This run uses the ASAP7 PDK with modified .lib files. The gates' delay, capacitance and power values were changed, so the results differ from those of the original ASAP7. The other PDK files (.lef, .gds, wire RC) are unchanged.

===== config.mk =====
export PLATFORM = asap7
export DESIGN_NAME = mcif_rsp_demux4_flat
export DESIGN_NICKNAME = d
export VERILOG_FILES = /design/src/rtl/mcif_rsp_demux4_if.sv /design/src/rtl/mcif_rsp_demux4.sv /design/src/flat_wrapper.sv
export SDC_FILE = /design/constraint.sdc
export NUM_CORES = 1
export LEC_CHECK = 0
export ABC_AREA = 1
export BC_NLDM_LIB_FILES = /design/modified/asap7sc7p5t_AO_RVT_FF_nldm_211120.lib /design/modified/asap7sc7p5t_INVBUF_RVT_FF_nldm_220122.lib /design/modified/asap7sc7p5t_OA_RVT_FF_nldm_211120.lib /design/modified/asap7sc7p5t_SIMPLE_RVT_FF_nldm_211120.lib /design/modified/asap7sc7p5t_SEQ_RVT_FF_nldm_220123.lib
export BUFFER_PORTS_ARGS = -buffer_cell BUFx2_ASAP7_75t_R
export CELL_PAD_IN_SITES_DETAIL_PLACEMENT = 1
export CELL_PAD_IN_SITES_GLOBAL_PLACEMENT = 1
export CORE_MARGIN = 1.2
export CORE_UTILIZATION = 32
export CORNER = BC
export CTS_BUF_LIST = BUFx2_ASAP7_75t_R
export DETAILED_ROUTE_END_ITERATION = 6
export HOLD_SLACK_MARGIN = 12.0
export PLACE_DENSITY = 0.92
export SYNTH_ARGS = -nofsm -noshare
export SYNTH_HDL_FRONTEND = slang
export SYNTH_SLANG_ARGS = --single-unit

===== constraint.sdc =====
# times in ps, capacitances in fF
create_clock -name clk -period 240 [get_ports clk]
set_input_delay 24 -clock clk [delete_from_list [all_inputs] [get_ports clk]]
set_output_delay 24 -clock clk [all_outputs]
set_load 3 [all_outputs]

===== src/rtl/mcif_rsp_demux4_if.sv =====
// Bus bundle for mcif_rsp_demux4: command recording, memory read-data and
// client read-data channels. Optional cli_last exists when MCIF_RSP_LAST_EN
// is defined.
interface mcif_rsp_demux4_if #(
  parameter int DW     = 128,
  parameter int LEN_W  = 4,
  parameter int TRK_AW = 3
);
  logic              cmd_push;
  logic [1:0]        cmd_id;
  logic [LEN_W-1:0]  cmd_len;
  logic              cmd_full;
  logic [TRK_AW:0]   trk_cnt;
  logic              rd_vld;
  logic [DW-1:0]     rd_data;
  logic              rd_rdy;
  logic [3:0]        cli_vld;
  logic [DW-1:0]     cli_data;
  logic [3:0]        cli_rdy;
  logic              orphan_err;
`ifdef MCIF_RSP_LAST_EN
  logic              cli_last;

  modport master (
    output cmd_push, cmd_id, cmd_len, rd_vld, rd_data, cli_rdy,
    input  cmd_full, trk_cnt, rd_rdy, cli_vld, cli_data, orphan_err, cli_last
  );
  modport slave (
    input  cmd_push, cmd_id, cmd_len, rd_vld, rd_data, cli_rdy,
    output cmd_full, trk_cnt, rd_rdy, cli_vld, cli_data, orphan_err, cli_last
  );
`else
  modport master (
    output cmd_push, cmd_id, cmd_len, rd_vld, rd_data, cli_rdy,
    input  cmd_full, trk_cnt, rd_rdy, cli_vld, cli_data, orphan_err
  );
  modport slave (
    input  cmd_push, cmd_id, cmd_len, rd_vld, rd_data, cli_rdy,
    output cmd_full, trk_cnt, rd_rdy, cli_vld, cli_data, orphan_err
  );
`endif
endinterface


===== src/rtl/mcif_rsp_demux4.sv =====
// mcif_rsp_demux4: routes memory read beats back to the client that issued
// the read. Each issued read records {grant id, beats-1} in an in-order
// tracking FIFO; beats are counted against the head entry, which pops on its
// last beat. Define MCIF_RSP_LAST_EN to add the cli_last end-of-burst flag.
module mcif_rsp_demux4 #(
  parameter int DW        = 128,
  parameter int LEN_W     = 4,
  parameter int TRK_DEPTH = 8,
  parameter int TRK_AW    = 3
) (
  input  logic                clk,
  input  logic                rst_n,
  mcif_rsp_demux4_if.slave    bus
);

  typedef struct packed {
    logic [1:0]       id;
    logic [LEN_W-1:0] len;
  } trk_t;

  localparam logic [TRK_AW:0] DEPTH_V = (TRK_AW+1)'(TRK_DEPTH);

  trk_t              trk_mem [TRK_DEPTH];
  logic [TRK_AW-1:0] wr_ptr, rd_ptr;
  logic [TRK_AW:0]   cnt;
  logic [LEN_W-1:0]  beat_cnt;
  logic              orphan;

  trk_t              head;
  logic              head_vld, full, push, beat, last, pop, rdy;
  logic [3:0]        lane_vld;

  assign head     = trk_mem[rd_ptr];
  assign head_vld = (cnt != '0);
  // Full is judged on registered occupancy only, so a pop in the same cycle
  // never lets a push through.
  assign full     = (cnt == DEPTH_V);
  assign push     = bus.cmd_push & ~full;
  assign rdy      = head_vld & bus.cli_rdy[head.id];
  assign beat     = bus.rd_vld & rdy;
  assign last     = (beat_cnt == head.len);
  assign pop      = beat & last;

  // One valid lane per client; only the head entry's client sees the beat.
  for (genvar i = 0; i < 4; i++) begin : g_lane
    assign lane_vld[i] = bus.rd_vld & head_vld & (head.id == 2'(i));
  end

  assign bus.cli_vld    = lane_vld;
  assign bus.cli_data   = bus.rd_data;
  assign bus.rd_rdy     = rdy;
  assign bus.cmd_full   = full;
  assign bus.trk_cnt    = cnt;
  assign bus.orphan_err = orphan;
`ifdef MCIF_RSP_LAST_EN
  assign bus.cli_last   = (lane_vld != 4'b0000) & last;
`endif

  // Tracking storage; contents only matter while counted as occupied.
  always_ff @(posedge clk) begin
    if (push) trk_mem[wr_ptr] <= '{id: bus.cmd_id, len: bus.cmd_len};
  end

  // FIFO pointers and occupancy; pointers wrap naturally at TRK_DEPTH.
  always_ff @(posedge clk or negedge rst_n) begin
    if (!rst_n) begin
      wr_ptr <= '0;
      rd_ptr <= '0;
      cnt    <= '0;
    end else begin
      if (push) wr_ptr <= wr_ptr + 1'b1;
      if (pop)  rd_ptr <= rd_ptr + 1'b1;
      case ({push, pop})
        2'b10:   cnt <= cnt + 1'b1;
        2'b01:   cnt <= cnt - 1'b1;
        default: cnt <= cnt;
      endcase
    end
  end

  // Beat counter within the head burst; restarts on the last beat.
  always_ff @(posedge clk or negedge rst_n) begin
    if (!rst_n)    beat_cnt <= '0;
    else if (beat) beat_cnt <= last ? '0 : beat_cnt + 1'b1;
  end

  // Sticky flag for a beat presented with nothing outstanding.
  always_ff @(posedge clk or negedge rst_n) begin
    if (!rst_n)                        orphan <= 1'b0;
    else if (bus.rd_vld & ~head_vld)   orphan <= 1'b1;
  end

endmodule


===== src/flat_wrapper.sv =====
// flat-port wrapper written by rule: the top's interface ports become plain ports
module mcif_rsp_demux4_flat 
#(
  parameter int DW        = 128,
  parameter int LEN_W     = 4,
  parameter int TRK_DEPTH = 8,
  parameter int TRK_AW    = 3
)
  (clk, rst_n, bus_cmd_push, bus_cmd_id, bus_cmd_len, bus_rd_vld, bus_rd_data, bus_cli_rdy, bus_cmd_full, bus_trk_cnt, bus_rd_rdy, bus_cli_vld, bus_cli_data, bus_orphan_err);
  mcif_rsp_demux4_if #(.DW(DW), .LEN_W(LEN_W), .TRK_AW(TRK_AW)) bus_i ();
  input  logic clk;
  input  logic rst_n;
  input wire logic [$bits(bus_i.cmd_push)-1:0] bus_cmd_push;
  input wire logic [$bits(bus_i.cmd_id)-1:0] bus_cmd_id;
  input wire logic [$bits(bus_i.cmd_len)-1:0] bus_cmd_len;
  input wire logic [$bits(bus_i.rd_vld)-1:0] bus_rd_vld;
  input wire logic [$bits(bus_i.rd_data)-1:0] bus_rd_data;
  input wire logic [$bits(bus_i.cli_rdy)-1:0] bus_cli_rdy;
  output wire logic [$bits(bus_i.cmd_full)-1:0] bus_cmd_full;
  output wire logic [$bits(bus_i.trk_cnt)-1:0] bus_trk_cnt;
  output wire logic [$bits(bus_i.rd_rdy)-1:0] bus_rd_rdy;
  output wire logic [$bits(bus_i.cli_vld)-1:0] bus_cli_vld;
  output wire logic [$bits(bus_i.cli_data)-1:0] bus_cli_data;
  output wire logic [$bits(bus_i.orphan_err)-1:0] bus_orphan_err;
  assign bus_i.cmd_push = bus_cmd_push;
  assign bus_i.cmd_id = bus_cmd_id;
  assign bus_i.cmd_len = bus_cmd_len;
  assign bus_i.rd_vld = bus_rd_vld;
  assign bus_i.rd_data = bus_rd_data;
  assign bus_i.cli_rdy = bus_cli_rdy;
  assign bus_cmd_full = bus_i.cmd_full;
  assign bus_trk_cnt = bus_i.trk_cnt;
  assign bus_rd_rdy = bus_i.rd_rdy;
  assign bus_cli_vld = bus_i.cli_vld;
  assign bus_cli_data = bus_i.cli_data;
  assign bus_orphan_err = bus_i.orphan_err;
  mcif_rsp_demux4 #(.DW(DW), .LEN_W(LEN_W), .TRK_DEPTH(TRK_DEPTH), .TRK_AW(TRK_AW)) u_core (.clk(clk), .rst_n(rst_n), .bus(bus_i));
endmodule

===== asap7_excerpts/config.mk =====
# Excerpt of asap7/config.mk
# A value set with ?= is a default, which the design's own settings replace.
export DONT_USE_CELLS          = *x1p*_ASAP7* *xp*_ASAP7*
export DONT_USE_CELLS          += SDF* ICG*
export IO_PLACER_H             ?= M4
export IO_PLACER_V             ?= M5
export PLACE_DENSITY ?= 0.60
export MIN_ROUTING_LAYER       ?= M2
export MIN_CLK_ROUTING_LAYER   ?= M4
export MAX_ROUTING_LAYER       ?= M7

===== asap7_excerpts/tech.lef =====
# Excerpt of asap7/lef/asap7_tech_1x_201209.lef
LAYER M2
  TYPE ROUTING ;
  DIRECTION HORIZONTAL ;
  WIDTH 0.018 ;
  PITCH 0.045 0.036 ;
END M2
LAYER M3
  TYPE ROUTING ;
  DIRECTION VERTICAL ;
  PITCH 0.036 ;
  WIDTH 0.018 ;
END M3
LAYER M4
  TYPE ROUTING ;
  DIRECTION HORIZONTAL ;
  PITCH 0.048 ;
  WIDTH 0.024 ;
END M4
LAYER M5
  TYPE ROUTING ;
  DIRECTION VERTICAL ;
  PITCH 0.048 ;
  WIDTH 0.024 ;
END M5
LAYER M6
  TYPE ROUTING ;
  DIRECTION HORIZONTAL ;
  PITCH 0.064 ;
  WIDTH 0.032 ;
END M6
LAYER M7
  TYPE ROUTING ;
  DIRECTION VERTICAL ;
  PITCH 0.064 ;
  WIDTH 0.032 ;
  TYPE ROUTING ;
  DIRECTION VERTICAL ;
END M7
# Excerpt of asap7/lef/asap7sc7p5t_28_R_1x_220121a.lef
SITE asap7sc7p5t
  CLASS CORE ;
  SIZE 0.054 BY 0.270 ;
END asap7sc7p5t

===== asap7_excerpts/setRC.tcl =====
# Excerpt of asap7/setRC.tcl
# Resistance in kohm and capacitance in fF, per um of wire. Final timing uses extracted values instead.
set_layer_rc -layer M2 -resistance 4.62311E-02 -capacitance 1.84542E-01
set_layer_rc -layer M3 -resistance 3.63251E-02 -capacitance 1.53955E-01
set_layer_rc -layer M4 -resistance 2.03083E-02 -capacitance 1.89434E-01
set_layer_rc -layer M5 -resistance 1.93005E-02 -capacitance 1.71593E-01
set_layer_rc -layer M6 -resistance 1.18619E-02 -capacitance 1.76146E-01
set_layer_rc -layer M7 -resistance 1.25311E-02 -capacitance 1.47030E-01
set_wire_rc -signal -resistance 3.23151E-02 -capacitance 1.73323E-01
set_wire_rc -clock -resistance 5.13971E-02 -capacitance 1.44549E-01

===== asap7_excerpts/modified/cells.lib =====
/* Modified .lib (not the original ASAP7 values) */
/* Excerpt of the modified library that the flow read. Cells: for some kinds of gate, the type with
   the most instances after synthesis of the first run. Some cells of the worst setup path after
   synthesis of the first run are included. Some of that path's arcs have their delay table, with
   only the index points near the path's slews and loads. Of an arc's conditions, only those that
   set its delay on the path are kept. The other tables are samples, cut to their first index
   points. Units and nominal conditions, the same in each file, are given once. Other cells,
   attributes and tables are omitted. */
/* /design/modified/asap7sc7p5t_AO_RVT_FF_nldm_211120.lib (modified) */
library (asap7sc7p5t_AO_RVT_FF_nldm_211120) {
  delay_model : table_lookup;
  capacitive_load_unit (1,ff);
  leakage_power_unit : "1pW";
  time_unit : "1ps";
  voltage_unit : "1V";
  nom_voltage : 0.77;
  lu_table_template (delay_template_7x7_x1) {
    variable_1 : input_net_transition;
    variable_2 : total_output_net_capacitance;
  }
  cell (AO21x1_ASAP7_75t_R) {
    area : 0.08748;
    leakage_power () {
      value : 85.2957;
    }
    pin (Y) {
      direction : output;
      function : "(A1 * A2) + (B)";
    }
    pin (A1) {
      direction : input;
      capacitance : 0.576607;
    }
    pin (A2) {
      direction : input;
      capacitance : 0.589781;
    }
    pin (B) {
      direction : input;
      capacitance : 0.590051;
    }
  }
  cell (AOI211x1_ASAP7_75t_R) {
    area : 0.17496;
    pin (Y) {
      direction : output;
      function : "(!A1 * !B * !C) + (!A2 * !B * !C)";
      timing () {
        related_pin : "C";
        timing_sense : negative_unate;
        timing_type : combinational;
        when : "(!A1 * A2 * !B)";
        cell_rise (delay_template_7x7_x1) {
          index_1 ("5, 10");
          index_2 ("0.72, 1.44");
          values ( \
            "6.04013, 8.02865", \
            "6.95586, 8.95594" \
          );
        }
      }
    }
    pin (A1) {
      direction : input;
      capacitance : 0.851666;
    }
    pin (A2) {
      direction : input;
      capacitance : 0.92721;
    }
    pin (B) {
      direction : input;
      capacitance : 0.906818;
    }
    pin (C) {
      direction : input;
      capacitance : 0.985502;
    }
  }
}
/* /design/modified/asap7sc7p5t_INVBUF_RVT_FF_nldm_220122.lib (modified) */
library (asap7sc7p5t_INVBUF_RVT_FF_nldm_211120) {
  lu_table_template (delay_template_7x7_x1) {
    variable_1 : input_net_transition;
    variable_2 : total_output_net_capacitance;
  }
  power_lut_template (power_template_7x7_x1) {
    variable_1 : input_transition_time;
    variable_2 : total_output_net_capacitance;
  }
  cell (BUFx2_ASAP7_75t_R) {
    area : 0.0729;
    leakage_power () {
      value : 74.8016;
    }
    pin (Y) {
      direction : output;
      function : "A";
      internal_power () {
        related_pin : "A";
        rise_power (power_template_7x7_x1) {
          index_1 ("5, 10");
          index_2 ("1.44, 2.88");
          values ( \
            "0.200523, 0.209674", \
            "0.194521, 0.202489" \
          );
        }
      }
    }
    pin (A) {
      direction : input;
      capacitance : 0.478945;
    }
  }
  cell (BUFx6f_ASAP7_75t_R) {
    area : 0.1458;
    pin (Y) {
      direction : output;
      function : "A";
      timing () {
        related_pin : "A";
        timing_sense : positive_unate;
        timing_type : combinational;
        cell_fall (delay_template_7x7_x1) {
          index_1 ("10, 20");
          index_2 ("2.88, 5.76, 11.52, 23.04");
          values ( \
            "13.2314, 14.8343, 17.5676, 22.3711", \
            "16.2762, 17.9039, 20.5871, 25.388" \
          );
        }
      }
    }
    pin (A) {
      direction : input;
      capacitance : 1.10652;
    }
  }
  cell (INVx1_ASAP7_75t_R) {
    area : 0.04374;
    leakage_power () {
      value : 21.5267;
    }
    pin (Y) {
      direction : output;
      function : "!A";
      timing () {
        related_pin : "A";
        timing_sense : negative_unate;
        timing_type : combinational;
        cell_rise (delay_template_7x7_x1) {
          index_1 ("10, 20, 40");
          index_2 ("0.72, 1.44");
          values ( \
            "6.34855, 8.42151", \
            "8.33889, 11.0924", \
            "11.1193, 14.7708" \
          );
        }
      }
    }
    pin (A) {
      direction : input;
      capacitance : 0.499113;
    }
  }
}
/* /design/modified/asap7sc7p5t_OA_RVT_FF_nldm_211120.lib (modified) */
library (asap7sc7p5t_OA_RVT_FF_nldm_211120) {
  lu_table_template (delay_template_7x7_x1) {
    variable_1 : input_net_transition;
    variable_2 : total_output_net_capacitance;
  }
  cell (OAI21x1_ASAP7_75t_R) {
    area : 0.11664;
    leakage_power () {
      value : 63.1865;
    }
    pin (Y) {
      direction : output;
      function : "(!A1 * !A2) + (!B)";
      timing () {
        related_pin : "A1";
        timing_sense : negative_unate;
        timing_type : combinational;
        cell_rise (delay_template_7x7_x1) {
          index_1 ("5, 10, 20");
          index_2 ("0.72, 1.44, 2.88");
          values ( \
            "7.09041, 8.87224, 12.3197", \
            "8.49045, 10.2443, 13.7023", \
            "10.827, 12.9963, 16.7005" \
          );
        }
      }
    }
    pin (A1) {
      direction : input;
      capacitance : 0.867447;
    }
    pin (A2) {
      direction : input;
      capacitance : 0.755244;
    }
    pin (B) {
      direction : input;
      capacitance : 0.965223;
    }
  }
}
/* /design/modified/asap7sc7p5t_SIMPLE_RVT_FF_nldm_211120.lib (modified) */
library (asap7sc7p5t_SIMPLE_RVT_FF_nldm_250407) {
  lu_table_template (delay_template_7x7) {
    variable_1 : input_net_transition;
    variable_2 : total_output_net_capacitance;
  }
  power_lut_template (power_template_7x7) {
    variable_1 : input_transition_time;
    variable_2 : total_output_net_capacitance;
  }
  cell (AND2x2_ASAP7_75t_R) {
    area : 0.08748;
    pin (Y) {
      direction : output;
      function : "(A * B)";
      timing () {
        related_pin : "A";
        timing_sense : positive_unate;
        timing_type : combinational;
        cell_fall (delay_template_7x7) {
          index_1 ("10, 20");
          index_2 ("1.44, 2.88");
          values ( \
            "10.8833, 12.3724", \
            "13.0784, 14.5682" \
          );
        }
      }
    }
    pin (A) {
      direction : input;
      capacitance : 0.554216;
    }
    pin (B) {
      direction : input;
      capacitance : 0.565471;
    }
  }
  cell (AND3x1_ASAP7_75t_R) {
    area : 0.08748;
    cell_leakage_power : 38.0446;
    leakage_power () {
      value : 38.0446;
    }
    pin (Y) {
      direction : output;
      function : "(A * B * C)";
    }
    pin (A) {
      direction : input;
      capacitance : 0.640256;
    }
    pin (B) {
      direction : input;
      capacitance : 0.600198;
    }
    pin (C) {
      direction : input;
      capacitance : 0.632509;
    }
  }
  cell (FAx1_ASAP7_75t_R) {
    area : 0.20412;
    cell_leakage_power : 91.6209;
    leakage_power () {
      value : 91.6209;
    }
    pin (CON) {
      direction : output;
      function : "(!A * !B) + (!A * !CI) + (!B * !CI)";
      timing () {
        related_pin : "CI";
        timing_sense : negative_unate;
        timing_type : combinational;
        when : "(!A * B)";
        cell_rise (delay_template_7x7) {
          index_1 ("10, 20, 40");
          index_2 ("0.72, 1.44");
          values ( \
            "12.3672, 15.6102", \
            "14.925, 18.1535", \
            "19.1212, 23.0471" \
          );
        }
      }
    }
    pin (SN) {
      direction : output;
      function : "(A * B * !CI) + (A * !B * CI) + (!A * B * CI) + (!A * !B * !CI)";
    }
    pin (A) {
      direction : input;
      capacitance : 1.73679;
    }
    pin (B) {
      direction : input;
      capacitance : 1.90568;
    }
    pin (CI) {
      direction : input;
      capacitance : 1.4036;
    }
  }
  cell (NAND2x1_ASAP7_75t_R) {
    area : 0.08748;
    cell_leakage_power : 61.3392;
    leakage_power () {
      value : 61.3392;
    }
    pin (Y) {
      direction : output;
      function : "(!A) + (!B)";
      timing () {
        related_pin : "A";
        timing_sense : negative_unate;
        timing_type : combinational;
        cell_rise (delay_template_7x7) {
          index_1 ("5, 10, 20");
          index_2 ("1.44, 2.88, 5.76");
          values ( \
            "7.41547, 10.3735, 16.1843", \
            "8.67023, 11.6484, 17.4806", \
            "11.1651, 14.2606, 20.1034" \
          );
        }
      }
    }
    pin (A) {
      direction : input;
      capacitance : 0.798445;
    }
    pin (B) {
      direction : input;
      capacitance : 0.799607;
    }
  }
  cell (NOR2x1_ASAP7_75t_R) {
    area : 0.08748;
    cell_leakage_power : 35.3221;
    leakage_power () {
      value : 35.3221;
    }
    pin (Y) {
      direction : output;
      function : "(!A * !B)";
      timing () {
        related_pin : "B";
        timing_sense : negative_unate;
        timing_type : combinational;
        cell_fall (delay_template_7x7) {
          index_1 ("5, 10, 20, 40");
          index_2 ("0.72, 1.44, 2.88");
          values ( \
            "3.74698, 4.93219, 7.18965", \
            "4.61093, 5.89701, 8.17648", \
            "5.72669, 7.42723, 10.1467", \
            "7.22553, 9.43599, 13.0048" \
          );
        }
      }
      internal_power () {
        related_pin : "B";
        rise_power (power_template_7x7) {
          index_1 ("5, 10, 20");
          index_2 ("0.72, 1.44");
          values ( \
            "0.524499, 0.536621", \
            "0.511023, 0.521075", \
            "0.508641, 0.513742" \
          );
        }
      }
    }
    pin (A) {
      direction : input;
      capacitance : 0.81708;
    }
    pin (B) {
      direction : input;
      capacitance : 0.828143;
    }
  }
  cell (OR2x2_ASAP7_75t_R) {
    area : 0.08748;
    cell_leakage_power : 113.207;
    leakage_power () {
      value : 113.207;
    }
    pin (Y) {
      direction : output;
      function : "(A) + (B)";
      timing () {
        related_pin : "A";
        timing_sense : positive_unate;
        timing_type : combinational;
        cell_rise (delay_template_7x7) {
          index_1 ("5, 10");
          index_2 ("1.44, 2.88");
          values ( \
            "11.5698, 13.4776", \
            "12.834, 14.7368" \
          );
        }
      }
    }
    pin (A) {
      direction : input;
      capacitance : 0.516707;
    }
    pin (B) {
      direction : input;
      capacitance : 0.514838;
    }
  }
  cell (TIEHIx1_ASAP7_75t_R) {
    area : 0.04374;
    cell_leakage_power : 0.518908;
    leakage_power () {
      value : 0.518908;
    }
    pin (H) {
      direction : output;
      function : "1";
    }
  }
  cell (XOR2x2_ASAP7_75t_R) {
    area : 0.16038;
    cell_leakage_power : 198.727;
    leakage_power () {
      value : 198.727;
    }
    pin (Y) {
      direction : output;
      function : "(A * !B) + (!A * B)";
      timing () {
        related_pin : "A";
        timing_sense : non_unate;
        timing_type : combinational;
        cell_rise (delay_template_7x7) {
          index_1 ("5, 10");
          index_2 ("1.44, 2.88, 5.76");
          values ( \
            "27.461, 30.5343, 35.7661", \
            "29.2053, 32.2836, 37.5143" \
          );
        }
      }
    }
    pin (A) {
      direction : input;
      capacitance : 0.707036;
    }
    pin (B) {
      direction : input;
      capacitance : 0.768035;
    }
  }
}
/* /design/modified/asap7sc7p5t_SEQ_RVT_FF_nldm_220123.lib (modified) */
library (asap7sc7p5t_SEQ_RVT_FF_nldm_220123) {
  lu_table_template (delay_template_7x7) {
    variable_1 : input_net_transition;
    variable_2 : total_output_net_capacitance;
  }
  power_lut_template (passive_power_template_7x1) {
    variable_1 : input_transition_time;
  }
  cell (DFFASRHQNx1_ASAP7_75t_R) {
    area : 0.37908;
    pin (QN) {
      direction : output;
      function : "IQN";
      timing () {
        related_pin : "CLK";
        timing_sense : non_unate;
        timing_type : rising_edge;
        cell_fall (delay_template_7x7) {
          index_1 ("5, 10");
          index_2 ("0.72, 1.44");
          values ( \
            "36.5224, 40.4407", \
            "38.0546, 41.9779" \
          );
        }
      }
    }
    pin (CLK) {
      direction : input;
      capacitance : 0.347175;
    }
    pin (D) {
      direction : input;
      capacitance : 0.430166;
    }
    pin (RESETN) {
      direction : input;
      capacitance : 0.554007;
    }
    pin (SETN) {
      direction : input;
      capacitance : 0.803477;
    }
    ff (IQN,IQNN) {
      clear : "!SETN";
      clocked_on : "CLK";
      next_state : "!D";
      preset : "!RESETN";
    }
  }
  cell (DFFHQNx1_ASAP7_75t_R) {
    area : 0.2916;
    leakage_power () {
      value : 177.824;
    }
    pin (QN) {
      direction : output;
      function : "IQN";
    }
    pin (CLK) {
      direction : input;
      capacitance : 0.360187;
      internal_power () {
        when : "(!D * !QN)";
        fall_power (passive_power_template_7x1) {
          index_1 ("5, 10, 20");
          values ( \
            "0.605849, 0.600958, 0.596606" \
          );
        }
      }
    }
    pin (D) {
      direction : input;
      capacitance : 0.428731;
    }
    ff (IQN,IQNN) {
      clocked_on : "CLK";
      next_state : "!D";
    }
  }
}

(results with the modified .lib)
# Word-level counts from Yosys, hierarchy flattened
# Memories as Yosys holds them, arrays and structs flattened.
# Index checks and enable logic that the tools add are counted.
word_totals:
  regBits: 15
  latchBits: 0
  mem_bits_rw: 48
  romBits: 0
  inputBits: 142
  out_inout_bits: 139
  word_cells: 40
  memories: 1
classes:
  add_sub_neg: 5
  multipliers: 0
  div_mod_pow: 0
  n_lt_le_gt_ge: 1
  n_eq_ne: 7
  n_shift: 0
  mux: 6
  bitwise_logic: 12
  n_reduce_logical: 3
memory_table:
  columns: ["memory", "words", "word_bits", "rd", "rd_clocked_by_memory_dff", "write_ports", "line_no", "source"]
  rows:
  - ["u_core.trk_mem", 8, 6, 1, 0, 1, "mcif_rsp_demux4.sv:23", "trk_t trk_mem [TRK_DEPTH];"]
op_table:
  columns: ["operator", "n"]
  rows:
  - ["AND 1 bit", 10]
  - ["adder 4 x 1 -> 4 bit, second input constant", 2]
  - ["case mux 4 bit (2 select lines)", 1]
  - ["adder 3 x 1 -> 3 bit, second input constant", 2]
  - ["equality test 2 bit, second input constant", 3]
  - ["equality test 2 x 1 -> 1 bit, second input constant", 2]
  - ["equality test 4 bit", 1]
  - ["equality test 4 bit, second input constant", 1]
  - ["2-to-1 mux 4 bit", 1]
  - ["nonzero test 4 bit", 1]
  - ["subtractor 4 x 1 -> 4 bit, second input constant", 1]
  - ["less-than comparator 2 x 3 -> 1 bit, second input constant", 1]
  - ["2-to-1 mux 1 bit", 3]
  - ["binary-select mux 1 bit (select 2 bit)", 1]
  - ["logical NOT 2 bit", 1]
  - ["inverter 1 bit", 2]
  - ["nonzero test 2 bit", 1]

# Depth between registers and ports, before layout
# Gate-level depths: netlist of the first run.
# An unclocked memory read counts as a cell.
depth:
  word_depth: 8
  ltp_mapped: 18

# Worst setup path before layout of the first run
# No wires, ideal clock.
synth_path:
  kind: "reg-to-reg"
  from: "register u_core.rd_ptr[0]"
  to: "register u_core.cnt[1], in the netlist u_core.bus.trk_cnt[1]"
  setup_time_ps: 14.7
  arrival_time_ps: 185.7
  setup_slack_ps: 39.6
  stages_incl_launch_ff: 16
  path_buffers: 2
  path_cell_list: "DFFASRHQNx1 > BUFx6f > BUFx3 > AND2x2 > AOI211x1 > NOR2x1 > NOR2x1 > NOR2x1 > NOR2x1 > NOR2x1 > NAND2x1 > NOR3x1 > FAx1 > INVx1 > NOR2x1 > AOI21x1"
synth_between:
  elab_chain_len: 8
  word_cells_on_any_way: 11
  classes_between: "3 x eq/ne; 3 x mux; 3 x bitwise; 1 x reduce/logical; 1 x memory"
synth_rtl:
  columns: ["element", "line_no", "source"]
  rows:
  - ["start: declaration", "mcif_rsp_demux4.sv:24", "logic [TRK_AW-1:0] wr_ptr, rd_ptr;"]
  - ["start signal: assignment", "mcif_rsp_demux4.sv:72", "if (pop) rd_ptr <= rd_ptr + 1'b1;"]
  - ["memory read (8 x 6 bit) *", null, null]
  - ["binary-select mux 1 bit (select 2 bit)", "mcif_rsp_demux4.sv:39", "assign rdy = head_vld & bus.cli_rdy[head.id];"]
  - ["2-to-1 mux 1 bit (implied by the code)", "mcif_rsp_demux4.sv:39", null]
  - ["AND 1 bit", "mcif_rsp_demux4.sv:39", null]
  - ["AND 1 bit", "mcif_rsp_demux4.sv:40", "assign beat = bus.rd_vld & rdy;"]
  - ["AND 1 bit *", "mcif_rsp_demux4.sv:42", "assign pop = beat & last;"]
  - ["equality test 2 x 1 -> 1 bit / equality test 2 bit (equally long branches)", "mcif_rsp_demux4.sv:73", "case ({push, pop})"]
  - ["case mux 4 bit (2 select lines) / nonzero test 2 bit (equally long branches)", null, null]
  - ["end signal: assignment", "mcif_rsp_demux4.sv:74", "2'b10: cnt <= cnt + 1'b1;"]
  - ["end signal: assignment", "mcif_rsp_demux4.sv:75", "2'b01: cnt <= cnt - 1'b1;"]
  - ["end signal: assignment", "mcif_rsp_demux4.sv:76", "default: cnt <= cnt;"]
  - ["end: declaration", "mcif_rsp_demux4.sv:25", "logic [TRK_AW:0] cnt;"]
# Mark *: on every way between the ends. The rest lies on a longest branch, timed or not. The select of a mux whose other input is x is not followed.
# A chain may end at the register's enable or synchronous reset.

# Worst setup path in the final report of the first run
layout_path:
  from: "register u_core.rd_ptr[1]"
  to: "register u_core.cnt[1], in the netlist u_core.bus.trk_cnt[1]"
# The elaborated chain is that of the path after synthesis.

# The excerpt's cells in the synthesized netlist of the first run
synth_cell_usage:
  columns: ["lib_cell", "n", "area_um2"]
  rows:
  - ["BUFx2", 142, 10.352]
  - ["NOR2x1", 98, 8.573]
  - ["AO21x1", 50, 4.374]
  - ["DFFHQNx1", 48, 13.997]
  - ["INVx1", 44, 1.925]
  - ["NAND2x1", 40, 3.499]
  - ["AND3x1", 23, 2.012]
  - ["DFFASRHQNx1", 15, 5.686]
  - ["AND2x2", 13, 1.137]
  - ["OAI21x1", 11, 1.283]
  - ["AOI211x1", 6, 1.050]
  - ["XOR2x2", 4, 0.642]
  - ["BUFx6f", 4, 0.583]
  - ["OR2x2", 2, 0.175]
  - ["FAx1", 1, 0.204]
  - ["TIEHIx1", 1, 0.044]
  - ["other types (12)", 56, 7.596]
  - ["total", 558, 63.131]

# Slew, load and delay along the worst setup path after synthesis of the first run
# No wires, ideal clock.
synth_launch:
  kind: "reg-to-reg"
  launch_clock_arrival_ps: 0.0
synth_arcs:
  columns: ["lib_cell", "pins", "edge_in_out", "input_transition_ps", "load_fF", "cell_delay_ps", "t_out_ps"]
  rows:
  - ["DFFASRHQNx1", "CLK to QN", "rise to fall", 0.0, 1.10, 37.1, 37.1]
  - ["BUFx6f", "A to Y", "fall to fall", 16.9, 6.42, 17.2, 54.3]
  - ["BUFx3", "A to Y", "fall to fall", 9.0, 6.48, 18.2, 72.5]
  - ["AND2x2", "A to Y", "fall to fall", 13.8, 0.98, 11.2, 83.8]
  - ["AOI211x1", "C to Y", "fall to rise", 4.1, 0.83, 6.2, 90.0]
  - ["NOR2x1", "B to Y", "rise to fall", 10.6, 2.72, 8.0, 98.0]
  - ["NOR2x1", "A to Y", "fall to rise", 11.6, 1.63, 7.1, 105.1]
  - ["NOR2x1", "B to Y", "rise to fall", 9.1, 0.83, 4.6, 109.7]
  - ["NOR2x1", "B to Y", "fall to rise", 8.9, 0.79, 4.7, 114.4]
  - ["NOR2x1", "A to Y", "rise to fall", 5.9, 0.77, 4.8, 119.2]
  - ["NAND2x1", "A to Y", "fall to rise", 5.4, 2.06, 8.8, 128.0]
  - ["NOR3x1", "B to Y", "rise to fall", 13.1, 3.88, 12.1, 140.0]
  - ["FAx1", "CI to CON", "fall to rise", 18.3, 1.29, 17.0, 157.1]
  - ["FAx1", "CON to SN", "rise to fall", 27.8, 0.50, 9.2, 166.3]
  - ["INVx1", "A to Y", "fall to rise", 17.9, 0.79, 8.2, 174.4]
  - ["NOR2x1", "A to Y", "rise to fall", 9.6, 1.15, 6.1, 180.6]
  - ["AOI21x1", "B to Y", "fall to rise", 7.0, 0.43, 5.1, 185.7]
synth_path_end:
  arrival_time_ps: 185.7
  required_ps: 225.3
  setup_slack_ps: 39.6

(results with the modified .lib)
==> run_results.csv, run 1 <==
group,metric,value,unit
outcome,status,"completed",
sta,rsz0062_at_grt,"no",
finish,utilization,31.5,%
clock_tree,clockBufferDepth,2,
sta,worst_slew_pin_slew,52.2,ps
clock_tree,cts_max_level,3,
sta,slew_headroom,83.7,%
clock_tree,clkSinkCount,63,
route,num_vias,3862,
clock_tree,cts_tree,"built",
min_path,min-delay-path-class,"primary input to flop",
global_routing,grt_use_total,5.21,%
finish,drive_gt1_share,22.2,%
floorplan,start_util,32.8,%
sta,slew_viol_final,0,
yosys,synth_cells,558,
finish,diodes,0,
sta,period_share,95.6,%
floorplan,io_pins,281,
sta,period_needed,229,ps
yosys,synth_seq_cells,63,
global_routing,grt_max_degree,16,
place,hpwl,827,um
sta,finalSetupTns,0,ps
finish,fillers,1113,
power_and_ir_drop,peakVddDrop,6.44,mV
route,viasPerCell,6.46,
yosys,avgSynthCellArea,0.113,sq um
sta,fmax,4360,MHz
yosys,yosys_warnings,1,
place,dp_cells,552,
floorplan,dieArea,270,sq um
clock_tree,post_cts_resized,0,
power_and_ir_drop,powerDensity,38800,nW/um^2
clock_tree,cts.clk_slew.worst_paths,20,ps
critical_path,end_kind,"flop",
place,portBuffers,24,
route,wl_per_cell,1.86,um
power_and_ir_drop,leakage,0.0303,uW
sta,hold_violations,0,
finish,fin_nets,634,
floorplan,dieHeight,16.4,um
finish,fin_cells,598,
critical_path,cp-start-kind,"flop",
route,wl,1110,um
route,drc_errors,0,
critical_path,crit_fanout,11,
global_routing,grt_overflow,0,
finish,syn2layout_area_growth,-3.86,%
place,place_congestion,0.566,
sta,skew,3.89,ps
yosys,synthesis.area,63.1,sq um
finish,finalInstanceArea,60.7,sq um
route,first_pass_iters,2,
route,ant_nets,0,
critical_path,crit_type,"flop to flop",
critical_path,required,269,ps
clock_tree,clkLatencyLatePin,42,ps
clock_tree,root_buffer,"BUFx2",
job,max-cap-violations,0,
global_routing,first_global_vias,3594,
yosys,ys_types,28,
yosys,yosysSeqAreaShare,31.2,%
global_routing,grt_pass1_wl,1780,um
critical_path,arrival,258,ps
floorplan,die_x,16.4,um
place,placed_cell_area,57.2,sq um
floorplan,core,193,sq um
sta,setup_violations,0,
route,first_iter_violations,40,
clock_tree,numCtsBuffers,9,
floorplan,row_count,51,
## timing repair
item / CTS / global route
setup endpoints to repair: 0 / 3
hold buffers: 25 / 1
endpoints found under the hold margin: 66 / 5
setup buffers: 0 / 4
## power breakdown
group / internal [uW] / switching [uW]
sequential: 628 / 143
clock: 62.2 / 119
combinational: 582 / 822
total: 1270 / 1080
## critical path, stage by stage (launching register included)
cell	delay (ps)
DFFASRHQNx1	53
BUFx6f	17
NOR2x2	11
INVx1	18
NOR2x1	7
NOR2x1	6
AOI21x1	8
NOR2x1	7
NOR2x1	5
NOR2x1	6
NOR2x1	5
NAND2x1	8
NOR3x1	13
FAx1	27
INVx1	8
NOR2x1	6
AOI21x1	5
## synth_stat cells
library cell | count | area [sq um]
NOR3x1 | 12 | 1.92
INVx2 | 1 | 0.0583
AOI211x1 | 6 | 1.05
XOR2x1 | 2 | 0.350
BUFx6f | 4 | 0.583
NAND2x2 | 3 | 0.437
BUFx2 | 142 | 10.4
INVx1 | 44 | 1.92
INVx5 | 1 | 0.102
AND2x2 | 13 | 1.14
XOR2x2 | 4 | 0.642
OA21x2 | 4 | 0.408
BUFx12f | 2 | 0.525
AO21x1 | 50 | 4.37
BUFx3 | 1 | 0.0875
AND4x1 | 1 | 0.102
INVx3 | 1 | 0.0729
TIEHIx1 | 1 | 0.0437
DFFASRHQNx1 | 15 | 5.69
DFFHQNx1 | 48 | 14.0
AOI21x1 | 19 | 2.22
AND3x1 | 23 | 2.01
OR2x2 | 2 | 0.175
OAI21x1 | 11 | 1.28
FAx1 | 1 | 0.204
NOR2x2 | 9 | 1.31
NOR2x1 | 98 | 8.57
NAND2x1 | 40 | 3.50
## kinds of logic (layout without fill, tap and decap cells)
kind of cell	Yosys count	after routing	share of synthesized area, %
simple gates	201	201	30.4
xor+xnor	6	6	1.57
buf+inv	196	120	21.7
other cells	1	15	0.0693
flops	63	63	31.2
compound gates	90	90	14.8
fa+ha+maj	1	1	0.323
## cell usage in the layout, fill, tap and decap left out, types with 3 or more instances in the layout
cell | Yosys | final
OA21x2 | 4 | 4
NAND2x2 | 3 | 3
AND2x2 | 13 | 13
NAND2x1 | 40 | 40
BUFx2 | 142 | 60
AOI211x1 | 6 | 6
NOR2x1 | 98 | 98
AND3x1 | 23 | 23
NOR3x1 | 12 | 12
DFFASRHQNx1 | 15 | 15
OAI21x1 | 11 | 11
TIEHIx1 | 1 | 15
INVx2 | 1 | 3
AOI21x1 | 19 | 19
INVx1 | 44 | 45
XOR2x2 | 4 | 4
DFFHQNx1 | 48 | 48
BUFx3 | 1 | 5
AO21x1 | 50 | 50
NOR2x2 | 9 | 9
## through the flow
step / total power [uW] / setup slack [ps] / hold slack, ps
5_1_grt: 2470 / 0.118 / 14.7
3_3_place_gp: 2130 / 17.2 / 28.2
3_5_place_dp: 2150 / 14.4 / 28.2
6_report: 2360 / 10.6 / 16.7
2_1_floorplan: 2110 / 39.6 / 7.10
4_1_cts: 2340 / 4.17 / 12.7
## final timing paths
| check | startpoint | cells past startpoint | slack [ps] | end |
|---|---|---|---|---|
| min reg2reg | u_core.bus.trk_cnt[1] | 1 | 38 | u_core.bus.trk_cnt[1] |
| min in group asynchronous | rst_n | 4 | 17 | u_core.rd_ptr[0] |
| max reg2reg | u_core.rd_ptr[1] | 16 | 11 | u_core.bus.trk_cnt[1] |
| max | u_core.rd_ptr[1] | 16 | 11 | u_core.bus.trk_cnt[1] |
| min | bus_cmd_push | 4 | 17 | u_core.wr_ptr[0] |
| max in group asynchronous | rst_n | 4 | 210 | u_core.beat_cnt[1] |
## area by class of cell
type	instances	area, sq um	share of cell area (%)
clock buffer	10	0.729	1.20
clock inverter	6	0.423	0.697
inverter	47	2.16	3.56
multi-input combinational	298	29.7	48.9
sequential	63	19.7	32.4
tap	102	2.97	4.90
tie	15	0.656	1.08
timing repair buffer	57	4.37	7.21
## state kept, by name, indices dropped and copies added (netlist names)
signal	flops
u_core.bus.trk_cnt	4
u_core.rd_ptr	3
u_core.wr_ptr	3
u_core.beat_cnt	4
u_core.bus.orphan_err	1
u_core.trk_mem	48
## metal layers
layer | global-route usage [%] | routed length, um | up-vias
M7 | 0 | 0 | -
M5 | 0.960 | 31 | 58
M2 | 12.0 | 450 | 1998
M1 | - | - | 1459
M4 | 2.01 | 101 | 175
M3 | 10.0 | 524 | 172
M6 | 0.750 | 7 | 0
Power figures use the tool's default switching activity.
==> run 2, diff against run 1 <==
--- a/config.mk
+++ b/config.mk
@@ -15,7 +15,7 @@
 export CORNER = BC
 export CTS_BUF_LIST = BUFx2_ASAP7_75t_R
 export DETAILED_ROUTE_END_ITERATION = 6
-export HOLD_SLACK_MARGIN = 12.0
+export HOLD_SLACK_MARGIN = 15.0
 export PLACE_DENSITY = 0.92
 export SYNTH_ARGS = -nofsm -noshare
 export SYNTH_HDL_FRONTEND = slang
==> constraint.sdc (replaced) <==
# times in ps, capacitances in fF
create_clock -name clk -period 240 [get_ports clk]
set_input_delay 48 -clock clk [delete_from_list [all_inputs] [get_ports clk]]
set_output_delay 48 -clock clk [all_outputs]
set_load 3 [all_outputs]
(results with the modified .lib)
==> run_results.csv, run 2 (same netlist as run 1, synthesis figures left out) <==
group,metric,value,unit
outcome,status,"finished with violations",
outcome,violations,"setup timing",
place,dp_cells,554,
sta,rsz0062_at_grt,"yes",
min_path,min-delay-path-class,"primary input to flop",
route,wl,1210,um
finish,top_register,"u_core.trk_mem",
floorplan,start_util,32.8,%
power_and_ir_drop,powerDensity,41000,nW/um^2
floorplan,io_pins,281,
sta,slew_headroom,83.5,%
clock_tree,cts.clk_slew.worst_paths,24,ps
global_routing,grt_max_degree,16,
clock_tree,clkSinkCount,63,
power_and_ir_drop,power.switching,1150,uW
finish,finalInstanceArea,62.7,sq um
power_and_ir_drop,peakVddDrop,6.26,mV
min_path,whs_endpoint,"u_core.trk_mem[0][5]",
power_and_ir_drop,leakage,0.0325,uW
critical_path,end_kind,"output pin",
critical_path,cpMaxStageDelayCell,"DFFASRHQNx1",
route,first_pass_iters,4,
critical_path,r2r-end,"u_core.bus.trk_cnt[1]",
finish,largest_reg_flops,48,
finish,syn2layout_area_growth,-0.715,%
route,first_iter_violations,36,
sta,period_share,100,%
min_path,holdPathStages,2,
critical_path,r2r_setup_slack,6,ps
sta,skew,5.85,ps
critical_path,path_cells,"BUFx6f > BUFx6f > AO21x1 > NOR2x1 > NOR3x1 > NOR2x2 > OAI21x1 > AOI21x1 > BUFx3",
finish,diodes,0,
finish,fin_nets,645,
critical_path,cp_common_cell,"BUFx6f",
floorplan,dieHeight,16.4,um
critical_path,r2r-start,"u_core.rd_ptr[0]",
place,placed_cell_area,57.4,sq um
sta,timing.hold.ws,19.3,ps
sta,fmax,4150,MHz
critical_path,crit_fanout,6,
sta,worst_slew_pin_slew,53.0,ps
sta,hold_violations,0,
clock_tree,clkLatencyLatePin,46,ps
critical_path,required,192,ps
power_and_ir_drop,sw_frac_of_total,44.6,%
route,wl_per_cell,1.99,um
job,max-cap-violations,0,
route,num_vias,3907,
finish,layout_commonest_cell,"NOR2x1",
route,drc_errors,0,
finish,fin_cells,609,
place,portBuffers,24,
clock_tree,cts_tree,"built",
sta,slew_viol_final,0,
floorplan,dieArea,270,sq um
clock_tree,numCtsBuffers,9,
finish,drive_gt1_share,25.0,%
route,viasPerCell,6.42,
floorplan,die_x,16.4,um
critical_path,arrival,193,ps
min_path,min_from,"bus_cmd_id[1]",
clock_tree,root_buffer,"BUFx2",
floorplan,core,193,sq um
sta,fin_ws,-0.859,ps
floorplan,row_count,51,
critical_path,r2r_cells,17,
clock_tree,cts_max_level,3,
sta,setup_violations,1,
global_routing,grt_pass1_wl,1760,um
clock_tree,clockBufferDepth,2,
global_routing,first_global_vias,3473,
global_routing,grt_overflow,0,
place,hpwl,829,um
global_routing,grt_use_total,5.19,%
critical_path,cp-start-kind,"flop",
power_and_ir_drop,pwr-share-seq,30.0,%
critical_path,max_stage_delay,45,ps
power_and_ir_drop,clkPwrFrac,7.4,%
route,ant_nets,0,
power_and_ir_drop,combPwrFrac,62.6,%
sta,period_needed,241,ps
finish,final_cell_mix,"NOR2x1, AO21x1, DFFHQNx1",
finish,fillers,1082,
critical_path,crit_type,"flop to output pin",
power_and_ir_drop,intPower,1420,uW
place,place_congestion,0.585,
[run 2: cell count changes in the layout (fill, tap and decap cells not counted), sizes merged]
cell  before  now
BUF       67   78
[run 2: area by class of cell]
cell class / count / area (sq um) / area share [%]
Tie cell: 15 / 0.656 / 1.05
Sequential cell: 63 / 19.7 / 31.4
Clock buffer: 11 / 0.802 / 1.28
Multi-Input combinational cell: 298 / 29.9 / 47.7
Inverter: 47 / 2.25 / 3.58
Clock inverter: 5 / 0.408 / 0.651
Timing Repair inverter: 1 / 0.0875 / 0.140
Tap cell: 102 / 2.97 / 4.75
Timing Repair Buffer: 67 / 5.95 / 9.49
[run 2: layer usage]
layer / global-route usage, % / vias up / routed length, um
M1: - / 1480 / -
M6: 0.750 / 0 / 7
M4: 2.39 / 182 / 131
M2: 11.6 / 2005 / 452
M3: 9.91 / 182 / 577
M7: 0 / - / 0
M5: 1.01 / 58 / 41
[run 2: power groups by stage]
| stage | Combinational (uW) | Clock, uW | Sequential (uW) |
|---|---|---|---|
| after floorplan | 1360 | 0 | 751 |
| after global placement | 1350 | 0 | 788 |
| after detailed placement | 1370 | 0 | 792 |
| after CTS | 1460 | 194 | 770 |
| after global routing | 1700 | 206 | 783 |
| final | 1610 | 191 | 771 |
[run 2: worst max-delay path by stage]
| stage | startpoint | to | slack [ps] | cells after the start |
|---|---|---|---|---|
| detailed placement | u_core.rd_ptr[0] | u_core.bus.trk_cnt[1] | 12 | 14 |
| floorplan | u_core.rd_ptr[0] | u_core.bus.trk_cnt[1] | 40 | 15 |
| CTS | u_core.rd_ptr[0] | bus_cli_vld[0] | 0.1 | 10 |
| global placement | u_core.rd_ptr[0] | u_core.bus.trk_cnt[1] | 16 | 14 |
| global route | u_core.rd_ptr[1] | bus_rd_rdy | -10 | 10 |
| finish | u_core.rd_ptr[0] | bus_rd_rdy | -0.9 | 9 |
[run 2: repair_timing]
item / in CTS / in global routing
endpoints found under the hold margin: 16 / 1
endpoints found under the setup margin: 5 / 7
pin swaps: 3 / 8
setup buffers: 11 / 24
cloned: 0 / 1
gates resized for setup: 3 / 15
hold buffers: 2 / 1
[run 2: critical path, delay by kind of cell (launching register included)]
kind | cells | cell delay [ps]
AND/OR/NAND/NOR | 3 | 26
buffers and inverters | 3 | 47
AO/OA/AOI/OAI | 3 | 28
flip-flops | 1 | 45
[run 2: metrics by stage]
step | total power [uW] | setup slack (ps) | util (%) | setup TNS, ps
floorplan | 2110 | 39.6 | - | 0
global placement | 2140 | 16.4 | 29.8 | 0
detailed placement | 2160 | 12.1 | 29.8 | 0
CTS | 2420 | 0.105 | 31.1 | 0
global route | 2680 | -10.1 | 32.5 | -28.4
finish | 2570 | -0.859 | 32.5 | -0.859
